File: config.mk
export PLATFORM = ihp-sg13g2
export DESIGN_NAME = injector_run_controller
export DESIGN_NICKNAME = d
export VERILOG_FILES = /design/src/rtl/injector_run_controller.sv
export SDC_FILE = /design/constraint.sdc
export NUM_CORES = 1
export LEC_CHECK = 0
export BUFFER_PORTS_ARGS = -buffer_cell sg13g2_buf_2
export CORE_UTILIZATION = 60
export DETAILED_ROUTE_END_ITERATION = 8
export PLACE_DENSITY_LB_ADDON = 0.25
export SETUP_SLACK_MARGIN = 0.02
export SLEW_MARGIN = 20
export SYNTH_ARGS = -nofsm -noshare
export SYNTH_HDL_FRONTEND = slang
export SYNTH_SLANG_ARGS = --single-unit
export TNS_END_PERCENT = 10
File: constraint.sdc
create_clock -name clk -period 3.2 [get_ports clk]
set_input_delay 0.48 -clock clk [delete_from_list [all_inputs] [get_ports clk]]
set_output_delay 0.48 -clock clk [all_outputs]
set_load 0.01 [all_outputs]
File: src/rtl/injector_run_controller.sv
// Run sequencer for the traffic injector: warm-up, packet-budgeted run, paced stop sweep, drain.
// Reports packet/cycle statistics and a one-cycle completion pulse.
module injector_run_controller #(
    parameter int unsigned QUEUE_INDEX_WIDTH = 16,
    parameter int unsigned TIMER_WIDTH       = 32,
    parameter int unsigned GAP_WIDTH         = 16,
    parameter int unsigned DRAIN_QUIET       = 16
) (
    input  logic                         clk,
    input  logic                         rst_n,
    input  logic                         cfg_start,
    input  logic                         cfg_abort,
    input  logic [TIMER_WIDTH-1:0]       cfg_warmup_cycles,
    input  logic [63:0]                  cfg_run_pkts,
    input  logic [QUEUE_INDEX_WIDTH-1:0] cfg_stop_first,
    input  logic [QUEUE_INDEX_WIDTH-1:0] cfg_stop_last,
    input  logic [GAP_WIDTH-1:0]         cfg_stop_gap,
    input  logic                         mon_tvalid,
    input  logic                         mon_tready,
    input  logic                         mon_tlast,
    input  logic                         sched_active,
    output logic                         injector_enable,
    output logic [QUEUE_INDEX_WIDTH-1:0] stop_queue_idx,
    output logic                         stop_cmd_valid,
    output logic                         busy,
    output logic                         done,
    output logic [2:0]                   state_o,
    output logic [63:0]                  pkt_count,
    output logic [TIMER_WIDTH-1:0]       run_cycles
);

    localparam logic [2:0] StIdle   = 3'd0;
    localparam logic [2:0] StWarmup = 3'd1;
    localparam logic [2:0] StRun    = 3'd2;
    localparam logic [2:0] StSweep  = 3'd3;
    localparam logic [2:0] StDrain  = 3'd4;
    localparam logic [2:0] StDone   = 3'd5;

    localparam int unsigned QuietWidth = $clog2(DRAIN_QUIET + 1);
    localparam logic [QuietWidth-1:0] QuietLast = QuietWidth'(DRAIN_QUIET - 1);

    logic [2:0]                   state_q, state_d;
    logic [TIMER_WIDTH-1:0]       warm_q, warm_d;
    logic [63:0]                  run_pkts_q;
    logic [QUEUE_INDEX_WIDTH-1:0] first_q, last_q;
    logic [GAP_WIDTH-1:0]         gap_q;
    logic [GAP_WIDTH-1:0]         gap_cnt_q, gap_cnt_d;
    logic [QUEUE_INDEX_WIDTH-1:0] remain_q, remain_d;
    logic [QUEUE_INDEX_WIDTH-1:0] idx_q, idx_d;
    logic                         valid_q, valid_d;
    logic [QuietWidth-1:0]        quiet_q, quiet_d;
    logic                         in_pkt_q;
    logic [63:0]                  pkt_count_q;
    logic [TIMER_WIDTH-1:0]       run_cycles_q;
    logic                         enable_q, busy_q, done_q;

    logic start_acc, pkt_fire, pkt_end, quiet, step;

    assign start_acc = (state_q == StIdle) & cfg_start;
    assign pkt_fire  = mon_tvalid & mon_tready;
    assign pkt_end   = pkt_fire & mon_tlast;
    assign quiet     = ~sched_active & ~in_pkt_q;

    always_comb begin
        state_d   = state_q;
        warm_d    = warm_q;
        gap_cnt_d = gap_cnt_q;
        remain_d  = remain_q;
        idx_d     = idx_q;
        valid_d   = 1'b0;
        quiet_d   = quiet_q;
        step      = 1'b0;
        case (state_q)
            StIdle: begin
                if (cfg_start) begin
                    state_d = StWarmup;
                    warm_d  = (cfg_warmup_cycles == '0) ? TIMER_WIDTH'(1) : cfg_warmup_cycles;
                end
            end
            StWarmup: begin
                if (cfg_abort) begin
                    state_d = StDrain;
                    quiet_d = '0;
                end else if (warm_q <= TIMER_WIDTH'(1)) begin
                    state_d = StRun;
                end else begin
                    warm_d = warm_q - TIMER_WIDTH'(1);
                end
            end
            StRun: begin
                if (cfg_abort) begin
                    state_d = StDrain;
                    quiet_d = '0;
                end else if (pkt_count_q >= run_pkts_q) begin
                    // First stop pulse coincides with the first SWEEP cycle
                    state_d  = StSweep;
                    valid_d  = 1'b1;
                    idx_d    = first_q;
                    remain_d = last_q - first_q;
                end
            end
            StSweep: begin
                if (cfg_abort) begin
                    state_d = StDrain;
                    quiet_d = '0;
                end else if (valid_q) begin
                    if (remain_q == '0) begin
                        state_d = StDrain;
                        quiet_d = '0;
                    end else if (gap_q == '0) begin
                        step = 1'b1;
                    end else begin
                        gap_cnt_d = gap_q;
                    end
                end else if (gap_cnt_q <= GAP_WIDTH'(1)) begin
                    step = 1'b1;
                end else begin
                    gap_cnt_d = gap_cnt_q - GAP_WIDTH'(1);
                end
            end
            StDrain: begin
                if (!quiet) begin
                    quiet_d = '0;
                end else if (quiet_q == QuietLast) begin
                    state_d = StDone;
                end else begin
                    quiet_d = quiet_q + QuietWidth'(1);
                end
            end
            StDone:  state_d = StIdle;
            default: state_d = StIdle;
        endcase
        if (step) begin
            valid_d  = 1'b1;
            idx_d    = idx_q + QUEUE_INDEX_WIDTH'(1);
            remain_d = remain_q - QUEUE_INDEX_WIDTH'(1);
        end
    end

    always_ff @(posedge clk or negedge rst_n) begin
        if (!rst_n) begin
            state_q      <= StIdle;
            warm_q       <= '0;
            run_pkts_q   <= '0;
            first_q      <= '0;
            last_q       <= '0;
            gap_q        <= '0;
            gap_cnt_q    <= '0;
            remain_q     <= '0;
            idx_q        <= '0;
            valid_q      <= 1'b0;
            quiet_q      <= '0;
            in_pkt_q     <= 1'b0;
            pkt_count_q  <= '0;
            run_cycles_q <= '0;
            enable_q     <= 1'b0;
            busy_q       <= 1'b0;
            done_q       <= 1'b0;
        end else begin
            state_q   <= state_d;
            warm_q    <= warm_d;
            gap_cnt_q <= gap_cnt_d;
            remain_q  <= remain_d;
            idx_q     <= idx_d;
            valid_q   <= valid_d;
            quiet_q   <= quiet_d;
            enable_q  <= (state_d == StRun) || (state_d == StSweep);
            busy_q    <= state_d != StIdle;
            done_q    <= state_d == StDone;
            if (pkt_fire) begin
                in_pkt_q <= ~mon_tlast;
            end
            if (start_acc) begin
                run_pkts_q   <= cfg_run_pkts;
                first_q      <= cfg_stop_first;
                last_q       <= cfg_stop_last;
                gap_q        <= cfg_stop_gap;
                pkt_count_q  <= '0;
                run_cycles_q <= '0;
            end else begin
                if (state_q != StIdle && pkt_end && pkt_count_q != '1) begin
                    pkt_count_q <= pkt_count_q + 64'd1;
                end
                if (enable_q && run_cycles_q != '1) begin
                    run_cycles_q <= run_cycles_q + TIMER_WIDTH'(1);
                end
            end
        end
    end

    assign injector_enable = enable_q;
    assign stop_queue_idx  = idx_q;
    assign stop_cmd_valid  = valid_q;
    assign busy            = busy_q;
    assign done            = done_q;
    assign state_o         = state_q;
    assign pkt_count       = pkt_count_q;
    assign run_cycles      = run_cycles_q;

endmodule

# Word-level counts from Yosys, hierarchy flattened
# Index checks and enable logic that the tools add are counted.
# W data, S select, Z words.
# word_totals
register_bits	301
inputBits	152
output_inout_bits	119
wordCells	127
# op_classes
n_addsub	8
order_cmp	3
eq_ne	21
muxes	49
n_bitwise	8
n_reduce_logical	21
# ops
op	count
$mux W16	12
$mux W32	6
$mux W64	2
$add A64 B1 Y64 const B	1
$ge A64 B64 Y1	1
$ne A64 B64 Y1 const B	1
$pmux W32 S2	1
$add A32 B1 Y32 const B	1
$le A32 B1 Y1 const B	1
$logic_not A16 Y1	2
$logic_not A32 Y1	1
$ne A32 B32 Y1 const B	1
$sub A16 B1 Y16 const B	2
$sub A32 B1 Y32 const B	1
$mux W3	10
$mux W5	6
$add A16 B1 Y16 const B	1
$le A16 B1 Y1 const B	1
$sub A16 B16 Y16	1
$pmux W3 S5	1
$pmux W5 S3	1
$eq A3 B2 Y1 const B	4
$ne A2 B2 Y1 const B	6
$mux W1	10
17 further kinds	36

# Logic depth before layout (Yosys ltp)
# Gate-level depths: netlist of run 1.
# depth
depth_word	8
mapped_depth	17

# Worst setup path after synthesis of run 1
# OpenSTA, ideal clock, no wires.
# synth_timing
path_type	register to register
startpoint	register pkt_count_q[1] (netlist: pkt_count[1])
endpoint	register pkt_count_q[59] (netlist: pkt_count[59])
setup_time_ps	122
arrival_ps	1805
t_required_ps	3078
slack_ps	1273
stages_incl_launch_ff	17
period_less_slack_ps	1927
cell_sequence	dfrbpq_1 -> buf_2 -> nand4_1 -> buf_4 -> nor3_2 -> nand3_1 -> buf_2 -> nor4_2 -> and3_1 -> buf_8 -> and4_1 -> buf_4 -> and2_1 -> buf_8 -> nand4_1 -> xor2_1 -> nor2_1
# synth_between
elab_chain_len	3
word_cells_on_any_way	6
classes_between	add/sub: 1; eq/ne: 1; mux: 2; reduce/logical: 2
# synth_lines
item	line_no	text
start: declaration	53	logic [63:0] pkt_count_q;
start signal: assignment	182	pkt_count_q <= pkt_count_q + 64'd1;
$add A64 B1 Y64 or $ne A64 B64 Y1 (tied branches)	182, 181	
$mux W64 or $logic_and A1 B1 Y1 (tied branches)	181	if (state_q != StIdle && pkt_end && pkt_count_q != '1) begin
$mux W64 or $reduce_bool A2 Y1 (tied branches)	n/a	
# Parallel ways exist; a longest one is shown, timed or not. The select of a mux whose other input is x is not followed.
# A chain may end at the register's enable or synchronous reset.

# Worst setup path after layout of run 1
# layout_timing
startpoint	register pkt_count_q[42] (netlist: pkt_count[42])
endpoint	register remain_q[15]
# layout_between
elab_chain_len	3
# layout_lines
item	line_no	text
$ge A64 B64 Y1	94	end else if (pkt_count_q >= run_pkts_q) begin
$reduce_bool A2 Y1 (no source line)	n/a	
$reduce_and A3 Y1 (no source line)	n/a	
end signal: assignment	163	remain_q <= remain_d;
end: declaration	48	logic [QUEUE_INDEX_WIDTH-1:0] remain_q, remain_d;
# Every way passes these cells.

==> flow_summary.ini, run 1 <==
[route]
ant_nets = 0
drt-metal2-wl_mm = 33.3
drt_iter0_drc = 813
drc = 0
vias_per_cell = 6.49
num_vias = 14100
wl_metal4_mm = 1.77
dr_wl_metal3_mm = 28.0
wl_mm = 63.2
wl_per_cell_um = 29.1
drt_pre_antenna_iters = 4

[floorplan]
die_w_um = 263
die_h_um = 263
dieArea_sq_um = 69400
row_count = 60
core_sq_um = 51700
n_tap_cell = 0
ios = 271
start_util_pct = 60.6

[layout]
drive_gt1_share_pct = 17.2
final_cell_mix = 300 x dfrbpq_1, 273 x buf_2, 187 x o21ai_1, 182 x nor2_1, 138 x buf_1
seqCellArea_sq_um = 14700
syn_to_final_growth_pct = 10.6
n_fill_cell = 2473
antenna_cells = 0
final_nets = 2320
fin_area_sq_um = 34600
finalNonFillerCells = 2169
mostFrequentLayoutCell = dfrbpq_1
multi_input_area_sq_um = 13900

[clocking]
cts_tree = built
hold_buffers = 0
cts_buffer_depth = 3
cts_sinks = 300
insertion_delay_ps = 310
cts_root_buffer = buf_8
cts_made_buffers = 47
path_clk_slew_ps = 30
cts_setup_buffers = 0
post_cts_resized = 0
htreeDepth = 3

[job]
drv_cap = 0

[place]
dp_cells = 2119
routabilityCongestion = 0.557
io_buffers = 270
placed_cell_area_sq_um = 32600
dpl.hpwl_mm = 50.2
place_ws_ps = 413

[logic_synthesis]
synth-compound-area-share_pct = 12.1
synth-xor-area-share_pct = 5.89
synth_top_area_cell = dfrbpq_1
synth_mux_area_share_pct = 5.16
yosysUniqueCellTypes = 43
synth_comb_area_leader = simple AND/OR/NAND/NOR gates
yosysTopAreaCellShare_pct = 46.9
synth_nets = 2078
synth.area.top_cells = dfrbpq_1 47%, o21ai_1 5.4%, mux2_1 5.1%
ys_warn_count = 1
syn_inst = 1926
yosysSeqAreaShare_pct = 46.9
ys_ff_latch = 300
synth-simple-area-share_pct = 21.4
netlist_area_sq_um = 31300
avgSynthCellArea_sq_um = 16.3
ys_dominant_reg_cell = dfrbpq_1

[timing]
final.setup.tns_ps = 0
drv_fanout = 0
worstMarginPinSlew_ps = 514
finClkSkew_ps = 10.6
fmax_mhz = 378
period_share_pct = 82.6
finalCriticalPeriod_ps = 2640
finalMaxSlewViolations = 0
slew-limit-headroom_pct = 79.5
hold_viol = 0
rsz0062_at_grt = false
setup_ws_ps = 557
hold_ws_ps = 270
setup_violations = 0

[global_routing]
grt_start_max_net_pins = 9
antenna_found_initial = 0
overflow = 0
track_usage_pct = 11.6
grt_pass1_wl_mm = 97.0
grt_pass1_vias = 14300

[worst_setup_path]
crit_start = pkt_count[42]
required_ps = 3370
crit_type = reg -> reg
critical_path_arrival_ps = 2820
cp_max_fo = 7
endpoint_kind = register
r2r_start = pkt_count[42]
cp-start-kind = register

[power_and_ir_drop]
peakVddDrop_mv = 5.96
power_density_nw_per_um2 = 368
leakage_nw = 1290

[outcome]
status = finished clean

[min_path]
hold_class = reg -> reg
min-delay-start = quiet_q[4]
cell families after synthesis:
kind of cell,count (synthesis)
AOI/OAI and AO/OA,373
xor gates and xnor gates,127
muxes,89
and+or+nand+nor,735
buffers and inverters,302
DFF,300
worst paths after layout:
kind | cells after the start | slack, ps | to
max | 12 | 560 | remain_q[15]
min reg2reg | 2 | 270 | quiet_q[4]
min | 2 | 270 | quiet_q[4]
max in group asynchronous | 5 | 1810 | first_q[12]
max reg2reg | 12 | 560 | remain_q[15]
min in group asynchronous | 2 | 640 | run_pkts_q[62]
layer usage:
metal	GRT usage, %	part of all wire (%)
Metal4	0.242	2.8
Metal5	0	0.0047
Metal2	28.7	53
Metal3	18.5	44
layout make-up:
type | count | area share (%)
flip-flops and latches | 300 | 42.4
multi-input cells | 1324 | 40.3
repair buffers | 411 | 10.0
clock buffers | 49 | 5.85
inverters | 84 | 1.37
clock inverters | 1 | 0.0314
where the power goes:
group          switching, mW  total [mW]  internal (mW)
Sequential             0.578        6.91           6.33
Clock                   1.08        3.10           2.02
Combinational           1.39        2.74           1.35
Total                   3.05        12.7           9.69
sequential cells by signal, indices dropped and copies added (netlist names), 3 cells and up:
signal	cells
quiet_q	5
gap_cnt_q	16
stop_queue_idx	16
pkt_count	64
warm_q	32
first_q	16
run_cycles	32
last_q	16
state_o	3
gap_q	16
run_pkts_q	64
remain_q	16
worst max-delay path, cell delays in order (launching register included):
cell      delay (ps)
dfrbpq_1         220
nor2b_1          100
or4_1            210
nor4_2           170
and4_1           270
nand4_1          160
or2_1            150
a221oi_1         340
nor2_1           360
buf_1            210
nor4_1           170
or3_1            120
a221oi_1          40
through the flow:
stage          power, mW  util, %
3_3_place_gp        9.55     63.0
3_5_place_dp        9.65     63.0
2_1_floorplan       9.01        -
6_report            12.7     67.0
4_1_cts             12.8     67.0
5_1_grt             13.3     67.0
Yosys cell counts, drive strengths merged, types with 23 or more instances:
cell type	count
and2	34
nand3	61
nor3	42
mux2	89
xor2	58
nand2	122
o21ai	187
a21oi	89
buf	218
dfrbpq	300
inv	84
nand4	29
xnor2	69
a22oi	41
or2	23
a221oi	35
nor4	47
nor2b	57
nand2b	72
nor2	189
(Power assumes the default switching activity.)
==> run 2, diff against run 1 <==
--- a/config.mk
+++ b/config.mk
@@ -6,7 +6,7 @@
 export NUM_CORES = 1
 export LEC_CHECK = 0
 export BUFFER_PORTS_ARGS = -buffer_cell sg13g2_buf_2
-export CORE_UTILIZATION = 60
+export CORE_UTILIZATION = 53
 export DETAILED_ROUTE_END_ITERATION = 8
 export PLACE_DENSITY_LB_ADDON = 0.25
 export SETUP_SLACK_MARGIN = 0.02
==> constraint.sdc (replaced) <==
create_clock -name clk -period 2.28 [get_ports clk]
set_input_delay 0.342 -clock clk [delete_from_list [all_inputs] [get_ports clk]]
set_output_delay 0.342 -clock clk [all_outputs]
set_load 0.01 [all_outputs]
==> flow_summary.ini, run 2 (synthesis gave the netlist of run 1 again) <==
[layout]
drive_gt1_share_pct = 17.9
mostFrequentLayoutCell = dfrbpq_1
syn_to_final_growth_pct = 11.8
final_nets = 2362
antenna_cells = 0
fin_area_sq_um = 35000
final_cell_mix = 299 x dfrbpq_1, 287 x buf_2, 187 x o21ai_1, 182 x nor2_1, 162 x buf_1
finalNonFillerCells = 2211

[worst_setup_path]
crit_type = reg -> reg
cp-start-kind = register
required_ps = 2450
cp_top_family = simple AND/OR/NAND/NOR gates
endpoint_kind = register
critPathBufInv = 2
cpPeakStageDelay_ps = 280
critical_path_arrival_ps = 2260
cp_slowest_cell = dfrbpq_1
cp_max_fo = 8
worstPathCellList = and4_1, and4_1, nand4_1, buf_2, or2_1, o21ai_1, buf_1, nor2_1, and2_1, nand3_1, nand3_1, o21ai_1

[floorplan]
row_count = 63
start_util_pct = 54.3
core_sq_um = 57700
dieArea_sq_um = 77300
die_h_um = 278
ios = 271
die_w_um = 278
n_tap_cell = 0

[timing]
final.setup.tns_ps = 0
finalCriticalPeriod_ps = 2100
hold_viol = 0
finalMaxSlewViolations = 0
slew-limit-headroom_pct = 83.2
finClkSkew_ps = 12.7
setup_violations = 0
rsz0062_at_grt = true
hold_ws_ps = 194
worstMarginPinSlew_ps = 421
fmax_mhz = 477
period_share_pct = 91.9
drv_fanout = 0

[clocking]
cts_sinks = 300
cts_root_buffer = buf_8
cts_made_buffers = 47
cts_buffer_depth = 3
insertion_delay_ps = 310
htreeDepth = 3
cts_tree = built
hold_buffers = 0
path_clk_slew_ps = 30

[global_routing]
grt_pass1_wl_mm = 100
antenna_found_initial = 0
grt_pass1_vias = 14600
overflow = 0
track_usage_pct = 10.8
grt_start_max_net_pins = 9

[route]
num_vias = 14300
drt_iter0_drc = 798
vias_per_cell = 6.46
ant_nets = 0
wl_per_cell_um = 29.5
wl_mm = 65.3
drc = 0
drt_pre_antenna_iters = 5

[power_and_ir_drop]
peakVddDrop_mv = 17.6
leakage_nw = 1630
power_density_nw_per_um2 = 515

[place]
dp_cells = 2147
dpl.hpwl_mm = 51.6
routabilityCongestion = 0.555
io_buffers = 270
placed_cell_area_sq_um = 32900

[job]
drv_cap = 0

[min_path]
hold_class = in -> reg

[outcome]
status = finished clean
[run 2: cell types whose count changed in the layout (fill, tap and decap cells not counted), sizes merged]
cell | previous run | this run
buf | 460 | 502
[run 2: cell type report]
class                           instances  area, sq um
Fill cell                            3006        22700
Sequential cell                       300        14700
Multi-Input combinational cell       1324        14000
Timing Repair Buffer                  453         3860
Clock buffer                           49         2030
Inverter                               84          475
Clock inverter                          1         10.9
[run 2: timing repair]
item	4_1_cts	5_1_grt
setup buffers	2	12
resized for setup	0	7
pin swaps	0	8
setup endpoints to repair	4	58
[run 2: path summary, 6_finish.rpt]
path                       slack, ps  cells past startpoint     startpoint             end
min in group asynchronous        330                      1          rst_n   run_pkts_q[6]
max in group asynchronous       1250                      4          rst_n  run_pkts_q[48]
setup reg to reg                 180                     12  pkt_count[36]   pkt_count[21]
hold reg to reg                  270                      2     quiet_q[4]      quiet_q[4]
setup / recovery                 180                     12  pkt_count[36]   pkt_count[21]
hold / removal                   190                      2      cfg_start  run_cycles[30]
[run 2: routing by layer]
| metal | up-vias | GRT usage, % | wire length, um |
|---|---|---|---|
| Metal1 | 7326 | - | - |
| Metal2 | 6680 | 26.5 | 34500 |
| Metal3 | 279 | 17.4 | 29200 |
| Metal4 | 0 | 0.0501 | 1510 |
| Metal5 | - | 0 | 0 |
[run 2: per-stage QoR]
stage | utilization (%) | setup slack (ps) | total power, mW
3_5_place_dp | 56.9 | 7.07 | 13.6
2_1_floorplan | - | 353 | 12.6
5_1_grt | 60.7 | 14.5 | 18.8
4_1_cts | 60.5 | 24.5 | 18.0
6_report | 60.7 | 184 | 18.0
3_3_place_gp | 56.9 | 55.4 | 13.5
[run 2: power by group]
group,switching (mW),internal [mW]
Clock,1.55,2.83
Combinational,2.03,1.95
Sequential,0.805,8.88
